<file path="config.mk">
export PLATFORM = ihp-sg13g2
export DESIGN_NAME = lane_map_reader_flat
export DESIGN_NICKNAME = d
export VERILOG_FILES = /design/src/rtl/lane_map_reader_if.sv /design/src/rtl/lane_map_reader.sv /design/src/flat_wrapper.sv
export SDC_FILE = /design/constraint.sdc
export NUM_CORES = 1
export LEC_CHECK = 0
export BUFFER_PORTS_ARGS = -buffer_cell sg13g2_buf_2
export CORE_MARGIN = 35
export CORE_UTILIZATION = 50
export DETAILED_ROUTE_END_ITERATION = 8
export PLACE_DENSITY_LB_ADDON = 0.12
export SLEW_MARGIN = 5
export SYNTH_ARGS = -nofsm -noshare
export SYNTH_HDL_FRONTEND = slang
export SYNTH_SLANG_ARGS = --single-unit
</file>
<file path="constraint.sdc">
create_clock -name clk -period 2.3 [get_ports clk]
set_clock_uncertainty 0.15 [all_clocks]
set_input_delay 0.46 -clock clk [delete_from_list [all_inputs] [get_ports clk]]
set_output_delay 0.46 -clock clk [all_outputs]
set_load 0.02 [all_outputs]
</file>
<file path="src/rtl/lane_map_reader_if.sv">
// Lane map reader bus bundle: BRAM read port plus the row-result valid/ready stream.
// master = the reader (drives reads and results); slave = memory/host side.
interface lane_map_reader_if #(
  parameter int OUT_WIDTH  = 64,
  parameter int OUT_HEIGHT = 32,
  parameter int NUM_LANES  = 4
);
  localparam int CW = $clog2(OUT_WIDTH);
  localparam int RW = $clog2(OUT_HEIGHT);
  localparam int AW = $clog2(OUT_WIDTH * OUT_HEIGHT);
  localparam int LW = CW + 1;

  logic [AW-1:0]           bram_rd_addr;
  logic                    bram_rd_en;
  logic [7:0]              bram_rd_data;
  logic [NUM_LANES*LW-1:0] o_data;
  logic [RW-1:0]           o_row;
  logic                    o_valid;
  logic                    i_ready;
  logic                    o_last;

  modport master (
    output bram_rd_addr, bram_rd_en, o_data, o_row, o_valid, o_last,
    input  bram_rd_data, i_ready
  );

  modport slave (
    input  bram_rd_addr, bram_rd_en, o_data, o_row, o_valid, o_last,
    output bram_rd_data, i_ready
  );
endinterface

</file>
<file path="src/rtl/lane_map_reader.sv">
// Scans the per-pixel lane map row by row and emits, per lane, the lowest set column plus a present flag.
// Latency: OUT_WIDTH+2 cycles per row (W reads, 1 drain, 1 emit) with i_ready held high.
// Backpressure: result held in EMIT until o_valid && i_ready; no BRAM reads are issued while waiting.
module lane_map_reader #(
  parameter int OUT_WIDTH  = 64,
  parameter int OUT_HEIGHT = 32,
  parameter int NUM_LANES  = 4
) (
  input  logic clk,
  input  logic rst_n,
  input  logic i_start,
  output logic o_busy,
  output logic o_done,
  lane_map_reader_if.master bus
);
  localparam int CW = $clog2(OUT_WIDTH);
  localparam int RW = $clog2(OUT_HEIGHT);
  localparam int LW = CW + 1;

  typedef enum logic [1:0] {IDLE, SCAN, EMIT, DONE} state_t;

  state_t                  state_q;
  logic [RW-1:0]           row_q;
  logic [CW-1:0]           col_q;
  logic                    rd_en_q;
  logic [CW-1:0]           tag_q;
  logic                    tag_vld_q;
  logic [NUM_LANES-1:0]    pres_q, pres_d;
  logic [CW-1:0]           lcol_q [NUM_LANES];
  logic [CW-1:0]           lcol_d [NUM_LANES];
  logic [NUM_LANES*LW-1:0] data_q, data_d;
  logic                    valid_q, last_q, busy_q, done_q;

  // Fold the returned byte into the lane accumulators; first set column in a row wins.
  always_comb begin
    pres_d = pres_q;
    lcol_d = lcol_q;
    if (tag_vld_q) begin
      for (int i = 0; i < NUM_LANES; i++) begin
        if (bus.bram_rd_data[i] && !pres_q[i]) begin
          pres_d[i] = 1'b1;
          lcol_d[i] = tag_q;
        end
      end
    end
  end

  // Pack the updated accumulators into the output word, absent lanes read as all-zero.
  always_comb begin
    data_d = '0;
    for (int i = 0; i < NUM_LANES; i++) begin
      data_d[i*LW +: LW] = {pres_d[i], pres_d[i] ? lcol_d[i] : {CW{1'b0}}};
    end
  end

  // Read-data tag pipeline: column and strobe delayed to line up with the BRAM return.
  always_ff @(posedge clk or negedge rst_n) begin
    if (!rst_n) begin
      tag_q     <= '0;
      tag_vld_q <= 1'b0;
    end else begin
      tag_q     <= col_q;
      tag_vld_q <= rd_en_q;
    end
  end

  // Frame sequencer with registered outputs and lane accumulators.
  always_ff @(posedge clk or negedge rst_n) begin
    if (!rst_n) begin
      state_q <= IDLE;
      row_q   <= '0;
      col_q   <= '0;
      rd_en_q <= 1'b0;
      pres_q  <= '0;
      lcol_q  <= '{default: '0};
      data_q  <= '0;
      valid_q <= 1'b0;
      last_q  <= 1'b0;
      busy_q  <= 1'b0;
      done_q  <= 1'b0;
    end else begin
      pres_q <= pres_d;
      lcol_q <= lcol_d;
      done_q <= 1'b0;
      case (state_q)
        IDLE: begin
          if (i_start) begin
            state_q <= SCAN;
            row_q   <= '0;
            col_q   <= '0;
            rd_en_q <= 1'b1;
            busy_q  <= 1'b1;
            pres_q  <= '0;
            lcol_q  <= '{default: '0};
          end
        end
        SCAN: begin
          if (rd_en_q) begin
            // Last column issued: next cycle is the drain for its return.
            if (col_q == CW'(OUT_WIDTH - 1)) rd_en_q <= 1'b0;
            col_q <= col_q + 1'b1;
          end else begin
            // Drain cycle: final byte is folded in via data_d.
            state_q <= EMIT;
            valid_q <= 1'b1;
            data_q  <= data_d;
            last_q  <= (row_q == RW'(OUT_HEIGHT - 1));
          end
        end
        EMIT: begin
          if (bus.i_ready) begin
            valid_q <= 1'b0;
            last_q  <= 1'b0;
            if (row_q == RW'(OUT_HEIGHT - 1)) begin
              state_q <= DONE;
              done_q  <= 1'b1;
            end else begin
              state_q <= SCAN;
              row_q   <= row_q + 1'b1;
              col_q   <= '0;
              rd_en_q <= 1'b1;
              pres_q  <= '0;
              lcol_q  <= '{default: '0};
            end
          end
        end
        DONE: begin
          state_q <= IDLE;
          busy_q  <= 1'b0;
        end
        default: state_q <= IDLE;
      endcase
    end
  end

  // Row and column are powers of two, so the address is a plain concatenation.
  assign bus.bram_rd_addr = {row_q, col_q};
  assign bus.bram_rd_en   = rd_en_q;
  assign bus.o_data       = data_q;
  assign bus.o_row        = row_q;
  assign bus.o_valid      = valid_q;
  assign bus.o_last       = last_q;
  assign o_busy           = busy_q;
  assign o_done           = done_q;
endmodule

</file>
<file path="src/flat_wrapper.sv">
// flat-port wrapper written by rule: the top's interface ports become plain ports
module lane_map_reader_flat 
#(
  parameter int OUT_WIDTH  = 64,
  parameter int OUT_HEIGHT = 32,
  parameter int NUM_LANES  = 4
)
  (clk, rst_n, i_start, o_busy, o_done, bus_bram_rd_addr, bus_bram_rd_en, bus_o_data, bus_o_row, bus_o_valid, bus_o_last, bus_bram_rd_data, bus_i_ready);
  lane_map_reader_if #(.OUT_WIDTH(OUT_WIDTH), .OUT_HEIGHT(OUT_HEIGHT), .NUM_LANES(NUM_LANES)) bus_i ();
  input  logic clk;
  input  logic rst_n;
  input  logic i_start;
  output logic o_busy;
  output logic o_done;
  output wire logic [$bits(bus_i.bram_rd_addr)-1:0] bus_bram_rd_addr;
  output wire logic [$bits(bus_i.bram_rd_en)-1:0] bus_bram_rd_en;
  output wire logic [$bits(bus_i.o_data)-1:0] bus_o_data;
  output wire logic [$bits(bus_i.o_row)-1:0] bus_o_row;
  output wire logic [$bits(bus_i.o_valid)-1:0] bus_o_valid;
  output wire logic [$bits(bus_i.o_last)-1:0] bus_o_last;
  input wire logic [$bits(bus_i.bram_rd_data)-1:0] bus_bram_rd_data;
  input wire logic [$bits(bus_i.i_ready)-1:0] bus_i_ready;
  assign bus_bram_rd_addr = bus_i.bram_rd_addr;
  assign bus_bram_rd_en = bus_i.bram_rd_en;
  assign bus_o_data = bus_i.o_data;
  assign bus_o_row = bus_i.o_row;
  assign bus_o_valid = bus_i.o_valid;
  assign bus_o_last = bus_i.o_last;
  assign bus_i.bram_rd_data = bus_bram_rd_data;
  assign bus_i.i_ready = bus_i_ready;
  lane_map_reader #(.OUT_WIDTH(OUT_WIDTH), .OUT_HEIGHT(OUT_HEIGHT), .NUM_LANES(NUM_LANES)) u_core (.clk(clk), .rst_n(rst_n), .i_start(i_start), .o_busy(o_busy), .o_done(o_done), .bus(bus_i));
endmodule
</file>
Yosys cells after proc, flatten, opt, wreduce, memory -nomap -nowiden
Cells that the tools add are included. W data, S select, Z words.

Register bits after elaboration: 81. Latch bits: 0. Memory bits (writable): 0. ROM bits: 0. Bits of input ports: 12. Output and inout bits: 49. Logic and storage cells: 100. Memories kept: 0.

Add/subtract/negate cells: 2. Multipliers: 0. Divide/modulo/power cells: 0. Magnitude comparators: 0. Eq/ne operators: 10. Shift-type cells: 0. Multiplexer cells: 51. Bitwise operators: 1. Reductions and logical operators: 20.

Operators with widths (number): $mux W24 (4); $mux W6 (12); $pmux W24 S2 (1); $pmux W6 S3 (1); $mux W4 (4); $mux W1 (15); $mux W5 (3); $pmux W5 S2 (1); $mux W2 (4); $ne A2 B2 Y1 const B (4); $pmux W2 S4 (1); $pmux W4 S2 (1); $reduce_and A4 Y1 (2); $add A6 B1 Y6 const B (1); $eq A6 B6 Y1 const B (1); $pmux W1 S2 (3); $reduce_and A3 Y1 (2); $reduce_bool A2 Y1 (3); $add A5 B1 Y5 const B (1); $eq A5 B5 Y1 const B (1); $reduce_and A5 Y1 (1); $eq A2 B2 Y1 const B (2); $logic_and A1 B1 Y1 (4); $logic_not A1 Y1 (4); other kinds (7) (8).

Logic depth before layout (Yosys ltp)
Gate-level depths: netlist (run 1).

Depth in word-level cells: 7. Mapped depth: 7. Depth with buffers taken out: 4.

Worst setup path before layout (run 1)
No wires, ideal clock.

Kind: in2reg. From: in bus_i_ready. To: reg u_core.col_q[0]. Arrival time: 0.992 ns. Data required time: 2.031 ns. Setup slack: 1.038 ns. Cell stages on the path: 4. Cells stage by stage: nand2b_1 a221oi_1 nand2_1 a21o_1.

Word-level cells in the longest chain between the ends: 2.

Ends and longest elaborated chain: from (decl) (line flat_wrapper.sv:22) `input wire logic [$bits(bus_i.i_ready)-1:0] bus_i_ready;`; $ne A2 B2 Y1 (no line); $reduce_and A5 Y1 (no line); to (signal assigned) (line lane_map_reader.sv:101) `col_q <= col_q + 1'b1;`; to (decl) (line lane_map_reader.sv:24) `logic [CW-1:0] col_q;`.

Every way passes these cells. A chain may end at the register's enable or synchronous reset.

Worst setup path in the final report (run 1)
From: reg u_core.state_q[0]. To: reg u_core.data_q[21] (netlist: u_core.bus.o_data[21]).

Word-level cells in the longest chain between the ends: 2.

Ends and longest elaborated chain: from (decl) (line lane_map_reader.sv:22) `state_t state_q;`; from (signal assigned) (line lane_map_reader.sv:70) `state_q <= IDLE;`; from (signal assigned) (line lane_map_reader.sv:88) `state_q <= SCAN;`; from (signal assigned) (line lane_map_reader.sv:104) `state_q <= EMIT;`; $eq A2 B1 Y1 (line lane_map_reader.sv:85) `case (state_q)`; $reduce_and A2 Y1 (no line); to (signal assigned) (line lane_map_reader.sv:106) `data_q <= data_d;`; to (decl) (line lane_map_reader.sv:31) `logic [NUM_LANES*LW-1:0] data_q, data_d;`.

Every way passes these cells.

==> out/results.ini, run 1 <==
[run_status]
status = finished with violations
failed_checks = fanout limit

[setup_path]
worstRegToRegCells = 7
cp-endpoint = u_core.bus.o_data[21]
crit_path_start = u_core.state_q[0]
cp_max_fo = 8
path_class = reg -> reg
crit_path_end_kind = flop
r2r_end = u_core.bus.o_data[21]
ff2ff_setup_slack_ns = 0.85
crit_arrival_ns = 1.51
required_ns = 2.36
cp-start-kind = flop
r2r-start = u_core.state_q[0]

[finish]
drive_above_1_share = 0.202
num-nets-final = 395
final_area_um2 = 7350
final_util = 0.592
final_cell_mix = dfrbpq_1 (81), buf_2 (56), and2_1 (52)
finalNonFillerCells = 396
antenna_cells = 0
final_common_cell = dfrbpq_1
area_growth_pct = 14.2

[synth]
synthCells = 301
syn_area_um2 = 6440
netlist.area_leader.share = 0.617
yosys.area.top_type = dfrbpq_1
synth.distinct_cells = 26
ys_top_cells_by_area = dfrbpq_1 (62%), and2_1 (7.3%), a21o_1 (7.1%), mux2_1 (7.0%), buf_8 (2.6%)
ys_seq_area_frac = 0.617
synth_ff_type = dfrbpq_1
ys_seq_elements = 81
synth_nets = 313
syn_avg_cell_area_um2 = 21.4
synth-warning-count = 1

[sta]
max_freq_ghz = 0.692
finalSetupViolations = 0
setup_ws_ns = 0.854
max_slew_margin = 0.849
worst_pin_slew_ns = 0.378
fanout_violations = 1
fin_crit_sh = 0.629
finalCriticalPeriod_ns = 1.45
hold_viol = 0
finalMaxSlewViolations = 0
rsz0062_at_grt = false
setup_tns_ns = 0

[global_routing]
grt_pass1_wl_um = 17700
grt_use_total = 0.0469
grt.overflow.total = 0
antenna_found_initial = 0
grt_max_degree = 17
grt_pass1_vias = 2550

[pwr]
p_per_area_nw_per_um2 = 657
vdd_drop_max_uv = 6200
leakage_nw = 355

[place]
gp_congestion = 0.509
place_area_um2 = 6880
portBuffers = 56
place_ws_ns = 0.716
placed_cells = 364
hpwl_um = 8770

[routing]
num_vias = 2381
wl_metal2_um = 6130
wirelength_um = 11500
dr_wl_metal4_um = 53
drc = 0
vias_per_cell = 6.01
drt-initial-drc-count = 135
wl_metal3_um = 5340
antenna_left = 0
drtPass1Iterations = 4
wire_per_inst_um = 29.1

[floorplan]
dieWidth_um = 183
dieArea_um2 = 33700
taps = 0
fp.coreArea_um2 = 12400
die_h_um = 183
initial_core_util = 0.518
top_level_ports = 61
rows = 29

[hold_path]
hold_class = reg -> reg

[cts]
hold_buffers = 0
clkLatencyLatePin_ns = 0.33
cts-buffers-inserted = 17
cts_num_sinks = 81
htreeDepth = 4
tritoncts = done
cts_setup_buffers = 0
cts_buffer_depth = 2
root_buffer = buf_4
path_clk_slew_ns = 0.04
ctsResizeCount = 0

[flow_run]
max_cap_viol_count = 0

[per-stage QoR]
step	hold slack, ns	power [mW]
6_report	0.0860	4.83
5_1_grt	0.104	5.06
4_1_cts	0.0965	4.88
3_5_place_dp	0.0837	3.96
3_3_place_gp	0.0796	3.93
2_1_floorplan	0.119	3.55
[cells by family after synthesis]
family | Yosys count | share of synthesized area
AO/OA/AOI/OAI | 62 | 0.111
buffers and inverters | 24 | 0.0431
flip-flops | 81 | 0.617
multiplexers | 25 | 0.0705
AND/OR/NAND/NOR | 109 | 0.159
[per-layer routing]
metal / global-route usage / part of all wire / up-vias
Metal1: - / - / 1266
Metal2: 0.112 / 0.53 / 1103
Metal3: 0.0785 / 0.46 / 12
Metal4: 0 / 0.0046 / 0
Metal5: 0 / 0 / -
[final cells by class]
type,instances,area [um2]
Inverter,7,38.1
Timing Repair Buffer,80,682
Multi-Input combinational cell,196,2190
Clock buffer,17,392
Clock inverter,15,81.6
Fill cell,669,5070
Sequential cell,81,3970
[report_power, final]
part | total (mW) | internal [mW] | switching (mW)
Clock | 0.919 | 0.543 | 0.376
Combinational | 1.11 | 0.538 | 0.573
Sequential | 2.80 | 2.59 | 0.211
[sequential cells by signal, summed over array words and instances, names as in the netlist]
signal                 flops
u_core.bus.o_data         28
u_core.o_done              1
u_core.pres_q              4
u_core.state_q             2
u_core.col_q               6
u_core.lcol_q             24
u_core.bus.o_row           5
u_core.o_busy              1
u_core.bus.bram_rd_en      1
u_core.tag_q               6
u_core.bus.o_valid         1
u_core.bus.o_last          1
u_core.tag_vld_q           1
[how the worst min path moves through the flow]
| stage | endpoint | startpoint | slack [ns] | depth (start not counted) |
|---|---|---|---|---|
| 6_report | u_core.tag_q[3] | u_core.col_q[3] | 0.09 | 0 |
| 5_1_grt | u_core.tag_q[3] | u_core.col_q[3] | 0.10 | 0 |
| 4_1_cts | u_core.tag_q[3] | u_core.col_q[3] | 0.1 | 0 |
| 3_5_place_dp | u_core.tag_q[3] | u_core.col_q[3] | 0.08 | 0 |
| 3_3_place_gp | u_core.tag_q[3] | u_core.col_q[3] | 0.08 | 0 |
| 2_1_floorplan | u_core.tag_q[3] | u_core.col_q[3] | 0.12 | 0 |
[synth_stat cells, drive strengths merged, types with 7 or more instances]
| cell type | count |
|---|---|
| and2 | 52 |
| o21ai | 11 |
| nor2 | 13 |
| a21o | 36 |
| dfrbpq | 81 |
| mux2 | 25 |
| nand3b | 8 |
| inv | 7 |
| nand2 | 12 |
| a21oi | 12 |
| buf | 17 |
[worst max-delay path, cell delays in order (launching register included)]
cell and delay [ns]:
dfrbpq_1 0.23, nor2b_2 0.14, nand2_2 0.11, buf_1 0.19, buf_1 0.17, buf_1 0.14
and2_1 0.10, a21o_1 0.10
Power figures use the tool's default switching activity.
==> run 2, diff against run 1 <==
- ABC_AREA: default -> 1
- clock period: 2.3 -> 1.2 ns (I/O delays scaled with it)
==> run 2 against run 1 <==
The flow still finishes with violations (fanout limit). First-iteration DRC count fell by 1.5%. Sequential share of layout area fell by 3.4 points. Core utilization rose by 7.6 points. Critical path type unchanged.
==> out/results.ini, run 2 <==
[run_status]
status = finished with violations  ; unchanged
failed_checks = fanout limit  ; unchanged

[routing]
antenna_left = 0  ; unchanged
wl_metal3_um = 5290  ; was 5340 um
drt-initial-drc-count = 133  ; was 135
num_vias = 2676  ; was 2381
wirelength_um = 11800  ; was 11500 um
wire_per_inst_um = 24.5  ; was 29.1 um
vias_per_cell = 5.55  ; was 6.01
drtPass1Iterations = 4  ; unchanged
dr_wl_metal4_um = 241  ; was 53 um
wl_metal2_um = 6270  ; was 6130 um
drc = 0  ; unchanged

[global_routing]
grt_pass1_vias = 2739  ; was 2550
grt.overflow.total = 0  ; unchanged
grt_pass1_wl_um = 18100  ; was 17700 um
grt_max_degree = 17  ; unchanged
antenna_found_initial = 0  ; unchanged
grt_use_total = 0.0484  ; was 0.0469

[setup_path]
cp_max_fo = 6  ; was 8
crit_chain = nand2_2 -> nor3_2 -> nand3_1 -> buf_1 -> nand4_1 -> buf_4 -> nand2_1 -> nand2_1  ; was nor2b_2 -> nand2_2 -> buf_1 -> buf_1 -> buf_1 -> and2_1 -> a21o_1
slowest_stage = dfrbpq_1  ; unchanged
r2r_end = u_core.col_q[3]  ; was u_core.bus.o_data[21]
cp-start-kind = flop  ; unchanged
crit_path_end_kind = flop  ; unchanged
worstRegToRegCells = 8  ; was 7
slowest_delay_ns = 0.19  ; was 0.23 ns
path_class = reg -> reg  ; unchanged
cp_common_cell = nand2_1  ; was buf_1
r2r-start = u_core.bus.o_row[1]  ; was u_core.state_q[0]
worstPathBufferInverterCount = 2  ; was 3
crit_arrival_ns = 1.23  ; was 1.51 ns
ff2ff_setup_slack_ns = 0.04  ; was 0.85 ns
required_ns = 1.27  ; was 2.36 ns
critical_path.top_delay_family = simple AND/OR/NAND/NOR gates  ; was buffers and inverters

[pwr]
vdd_drop_max_uv = 15200  ; was 6200 uV
p_per_area_nw_per_um2 = 1140  ; was 657 nW/um2
leakage_nw = 294  ; was 355 nW

[cts]
tritoncts = done  ; unchanged
cts_num_sinks = 81  ; unchanged
htreeDepth = 4  ; unchanged
cts_buffer_depth = 2  ; unchanged
path_clk_slew_ns = 0.04  ; about the same
root_buffer = buf_4  ; unchanged
cts-buffers-inserted = 17  ; unchanged
clkLatencyLatePin_ns = 0.34  ; was 0.33 ns

[sta]
fin_crit_sh = 0.968  ; was 0.629
max_freq_ghz = 0.861  ; was 0.692 GHz
finalMaxSlewViolations = 0  ; unchanged
hold_viol = 0  ; unchanged
rsz0062_at_grt = true  ; was false
hold_slack_ns = 0.0396  ; was 0.0860 ns
fanout_violations = 1  ; unchanged
finalSetupViolations = 0  ; unchanged
finalCriticalPeriod_ns = 1.16  ; was 1.45 ns
worst_pin_slew_ns = 0.240  ; was 0.378 ns
max_slew_margin = 0.904  ; was 0.849

[floorplan]
fp.coreArea_um2 = 11800  ; was 12400 um2
dieArea_um2 = 33100  ; was 33700 um2
taps = 0  ; unchanged
die_h_um = 182  ; was 183 um
top_level_ports = 61  ; unchanged
dieWidth_um = 182  ; was 183 um
initial_core_util = 0.531  ; was 0.518
rows = 28  ; was 29

[synth]
syn_area_um2 = 6260  ; was 6440 um2
syn_avg_cell_area_um2 = 18.1  ; was 21.4 um2
yosysMostFrequentCell = dfrbpq_1  ; unchanged
synth-warning-count = 1  ; unchanged
synth_ff_type = dfrbpq_1  ; unchanged
netlist.area_leader.share = 0.634  ; was 0.617
yosys.area.top_type = dfrbpq_1  ; unchanged
ys_seq_elements = 81  ; unchanged
ys_top_cells_by_area = dfrbpq_1 (63%), nand2_1 (6.7%), nor2_1 (6.3%), o21ai_1 (4.6%), a21oi_1 (4.5%)  ; was dfrbpq_1 (62%), and2_1 (7.3%), a21o_1 (7.1%), mux2_1 (7.0%), buf_8 (2.6%)
synth.distinct_cells = 23  ; was 26
ys_seq_area_frac = 0.634  ; was 0.617
synthCells = 346  ; was 301
synth_nets = 358  ; was 313
synth_common_cells = dfrbpq_1 (81), nand2_1 (58), nor2_1 (54)  ; was dfrbpq_1 (81), and2_1 (52), a21o_1 (36)

[place]
gp_congestion = 0.521  ; was 0.509
portBuffers = 56  ; unchanged
hpwl_um = 8910  ; was 8770 um

[finish]
drive_above_1_share = 0.313  ; was 0.202
area_growth_pct = 25.7  ; was 14.2%
final_cell_mix = dfrbpq_1 (75), buf_2 (69), nand2_1 (57)  ; was dfrbpq_1 (81), buf_2 (56), and2_1 (52)
final_util = 0.668  ; was 0.592
largest_reg_flops = 28  ; unchanged
antenna_cells = 0  ; unchanged
final_common_cell = dfrbpq_1  ; unchanged
num-nets-final = 481  ; was 395

[hold_path]
hold_class = in -> reg  ; was reg -> reg
min-delay-start = bus_i_ready  ; was u_core.col_q[3]
hold_end = u_core.o_done  ; was u_core.tag_q[3]
hold_depth = 5  ; was 0

[flow_run]
max_cap_viol_count = 0  ; unchanged

-- run 2: cell count changes in the layout (fill, tap and decap cells not counted), sizes merged, moves of 5 or more --
| cell | before | now |
|---|---|---|
| nor3 | 3 | 9 |
| inv | 22 | 38 |
| buf | 97 | 132 |
| nor2 | 13 | 75 |
| a21oi | 12 | 32 |
| o21ai | 11 | 32 |
| a21o | 36 | 5 |
| mux2 | 25 | 0 |
| nand2 | 12 | 61 |
| and2 | 52 | 0 |
| dlygate4sd3 | 0 | 5 |
-- run 2: report_power, final --
group	total, mW	switching (mW)	internal (mW)
combinational	2.56	1.41	1.15
sequential	4.67	0.193	4.48
clock	1.77	0.724	1.04
-- run 2: final cells by class --
type / count / area, um2
clock inverter: 15 / 81.6
inverter: 23 / 142
timing repair buffer: 120 / 1280
multi-input combinational: 226 / 1990
fill: 589 / 3920
sequential: 81 / 3980
clock buffer: 17 / 392
-- run 2: how the worst max path moves through the flow --
stage,start,end,slack [ns],depth (start not counted)
2_1_floorplan,u_core.bus.o_row[0],u_core.lcol_q[10],0.003,8
3_3_place_gp,u_core.state_q[1],u_core.bus.o_data[19],0.03,8
3_5_place_dp,u_core.state_q[1],u_core.bus.o_row[3],0.006,8
4_1_cts,u_core.bus.o_row[3],u_core.bus.o_row[3],0.005,8
5_1_grt,u_core.bus.o_row[1],u_core.bus.o_row[3],-0.05,8
6_report,u_core.bus.o_row[1],u_core.col_q[3],0.04,8
-- run 2: worst min-delay path: stages --
cell,delay [ns]
buf_2,0.06
inv_1,0.05
nor2_1,0.05
inv_1,0.06
nor2_1,0.04
-- run 2: stage by stage --
step                setup TNS (ns)  area (um2)  cells  setup WS [ns]  power (mW)
global placement                 0        6990    434         0.0332        6.76
floorplan                        0        6260    346        0.00294        6.04
detailed placement               0        6990    434        0.00560        6.81
global route                -0.556        7870    482        -0.0469        9.44
finish                           0        7870    482         0.0385        9.00
CTS                              0        7550    471        0.00535        8.59
-- run 2: kinds of logic (layout without fill, tap and decap cells) --
kind of cell,count (synthesis),in the layout,share of synthesized area
AO/OA/AOI/OAI,69,69,0.104
flip-flops,81,81,0.634
buffers and inverters,39,175,0.0557
AND/OR/NAND/NOR,157,157,0.206
-- run 2: routing by layer --
layer   track usage  share of wire
Metal2        0.116           0.53
Metal3       0.0811           0.45
Metal4            0          0.020
Metal5            0         0.0011
-- run 2: repair_timing --
item                                   CTS  global route
hold buffers                             5             0
pin swaps                                1            10
endpoints found under the hold margin    5             0
setup endpoints to repair                1            61
setup buffers                            0            12
gates resized for setup                  1            43
==> run 3, diff against run 2 <==
- clock period: 1.2 -> 1.23 ns (I/O delays scaled with it)
==> run 3 against run 2 <==
The run still ends with fanout limit unresolved. Die area unchanged. Global-route usage down 0.20 points. Maximum frequency shrank 0.74%. Design area decreased by 1.9%. Non-clock buffer count fell by 4. Count of clock-buffer cells in the layout did not move. Flip-flop and latch count is the same. Setup slack improved by 0.021 ns. Sequential power down 2%. Sequential share of layout area up 0.95 points. Worst hold slack improved by 0.0071 ns. Combinational power shrank 13%. Critical endpoint is now u_core.bus.bram_rd_en. Largest power group unchanged.
==> out/results.ini, run 3 (same netlist as run 2, synthesis figures left out) <==
[cts]
cts_buffer_depth = 2  ; unchanged
tritoncts = done  ; unchanged
root_buffer = buf_4  ; unchanged
htreeDepth = 4  ; unchanged
path_clk_slew_ns = 0.03  ; was 0.04 ns
cts_num_sinks = 81  ; unchanged
cts-buffers-inserted = 17  ; unchanged
clkLatencyLatePin_ns = 0.33  ; was 0.34 ns

[setup_path]
worstRegToRegCells = 8  ; unchanged
crit_path_end_kind = flop  ; unchanged
cp-start-kind = flop  ; unchanged
crit_arrival_ns = 1.22  ; was 1.23 ns
r2r_end = u_core.bus.bram_rd_en  ; was u_core.col_q[3]
path_class = reg -> reg  ; unchanged
r2r-start = u_core.bus.o_row[1]  ; unchanged
crit_path_start = u_core.bus.o_row[1]  ; unchanged
cp-endpoint = u_core.bus.bram_rd_en  ; was u_core.col_q[3]
required_ns = 1.28  ; was 1.27 ns
cp_max_fo = 3  ; was 6
ff2ff_setup_slack_ns = 0.06  ; was 0.04 ns

[sta]
hold_viol = 0  ; unchanged
fanout_violations = 1  ; unchanged
setup_tns_ns = 0  ; unchanged
finalSetupViolations = 0  ; unchanged
fin_crit_sh = 0.951  ; was 0.968
max_freq_ghz = 0.855  ; was 0.861 GHz
finalMaxSlewViolations = 0  ; unchanged
finalCriticalPeriod_ns = 1.17  ; was 1.16 ns
worst_pin_slew_ns = 0.218  ; was 0.240 ns
hold_slack_ns = 0.0467  ; was 0.0396 ns
max_slew_margin = 0.913  ; was 0.904

[routing]
antenna_left = 0  ; unchanged
drc = 0  ; unchanged
wire_per_inst_um = 23.7  ; was 24.5 um
wirelength_um = 11400  ; was 11800 um
drtPass1Iterations = 4  ; unchanged
drt-initial-drc-count = 88  ; was 133
num_vias = 2583  ; was 2676
vias_per_cell = 5.40  ; was 5.55

[finish]
antenna_cells = 0  ; unchanged
multiInputGateArea_um2 = 1960  ; was 1990 um2
final_common_cell = dfrbpq_1  ; unchanged
largest_reg_flops = 28  ; unchanged
ff_latch_area_um2 = 3980  ; about the same
final_cell_mix = dfrbpq_1 (76), buf_2 (70), nand2_1 (56)  ; was dfrbpq_1 (75), buf_2 (69), nand2_1 (57)
area_growth_pct = 23.4  ; was 25.7%
nFillCells = 627  ; was 589
num-nets-final = 477  ; was 481
drive_above_1_share = 0.295  ; was 0.313

[global_routing]
grt_use_total = 0.0465  ; was 0.0484
grt_max_degree = 17  ; unchanged
grt.overflow.total = 0  ; unchanged
antenna_found_initial = 0  ; unchanged
grt_pass1_vias = 2707  ; was 2739
grt_pass1_wl_um = 17500  ; was 18100 um

[flow_run]
max_cap_viol_count = 0  ; unchanged

[floorplan]
dieArea_um2 = 33100  ; unchanged
die_h_um = 182  ; unchanged
rows = 28  ; unchanged
dieWidth_um = 182  ; unchanged
fp.coreArea_um2 = 11800  ; unchanged
initial_core_util = 0.531  ; unchanged
top_level_ports = 61  ; unchanged
taps = 0  ; unchanged

[pwr]
finalPower_mw = 8.49  ; was 9.00 mW
leakage_nw = 293  ; was 294 nW
p_per_area_nw_per_um2 = 1100  ; was 1140 nW/um2
vdd_drop_max_uv = 7840  ; was 15200 uV

[hold_path]
hold_class = in -> reg  ; unchanged

[place]
hpwl_um = 8790  ; was 8910 um
gp_congestion = 0.519  ; was 0.521
portBuffers = 56  ; unchanged

[run_status]
status = finished with violations  ; unchanged
failed_checks = fanout limit  ; unchanged

[run 3: cell count changes in the layout (fill, tap and decap cells not counted), sizes merged]
cell	delta
buf	-4
[run 3: metal layers]
| metal | vias up | GRT usage | routed length [um] |
|---|---|---|---|
| Metal5 | - | 0 | 0 |
| Metal2 | 1119 | 0.112 | 6200 |
| Metal4 | 0 | 0 | 120 |
| Metal1 | 1435 | - | - |
| Metal3 | 29 | 0.0771 | 5030 |
[run 3: worst min path at each step]
| stage | depth (start not counted) | slack [ns] | startpoint | end |
|---|---|---|---|---|
| after detailed placement | 0 | 0.09 | u_core.col_q[3] | u_core.tag_q[3] |
| after floorplan | 0 | 0.13 | u_core.col_q[2] | u_core.tag_q[2] |
| after global routing | 5 | 0.05 | bus_i_ready | u_core.o_done |
| final | 5 | 0.05 | bus_i_ready | u_core.o_done |
| after CTS | 1 | 0.001 | rst_n | u_core.tag_q[2] |
| after global placement | 0 | 0.09 | u_core.col_q[3] | u_core.tag_q[3] |
[run 3: timing repair]
item,CTS,global route
setup endpoints to repair,4,64
setup buffers,0,8
endpoints found under the hold margin,4,3
pin swaps,0,6
hold buffers,4,1
resized for setup,1,27
[run 3: metrics by stage]
| stage | cells | setup slack (ns) | utilization | instance area (um2) |
|---|---|---|---|---|
| floorplan | 346 | 0.0329 | - | 6260 |
| global placement | 433 | -0.00422 | 0.595 | 7010 |
| detailed placement | 433 | -0.0229 | 0.595 | 7010 |
| CTS | 469 | 0.00615 | 0.640 | 7550 |
| global route | 478 | -0.0113 | 0.655 | 7720 |
| finish | 478 | 0.0598 | 0.655 | 7720 |
[run 3: critical path, stage by stage (launching register included)]
cell and delay [ns]:
dfrbpq_2 0.19, nand2_2 0.07, nor3_2 0.11, nand3_1 0.16, buf_1 0.11, nand3_1 0.06
buf_2 0.10, nand2_2 0.04, o21ai_1 0.04
[run 3: report_power, final]
part / total [mW] / internal, mW / switching (mW)
logic: 2.23 / 0.926 / 1.30
clock network: 1.70 / 1.02 / 0.685
registers: 4.56 / 4.37 / 0.192
[run 3: layout make-up]
cell class,instances,share of cell area
flip-flops and latches,81,0.515
multi-input cells,226,0.254
repair buffers,116,0.151
clock buffers,17,0.0508
inverters,23,0.0183
clock inverters,15,0.0106
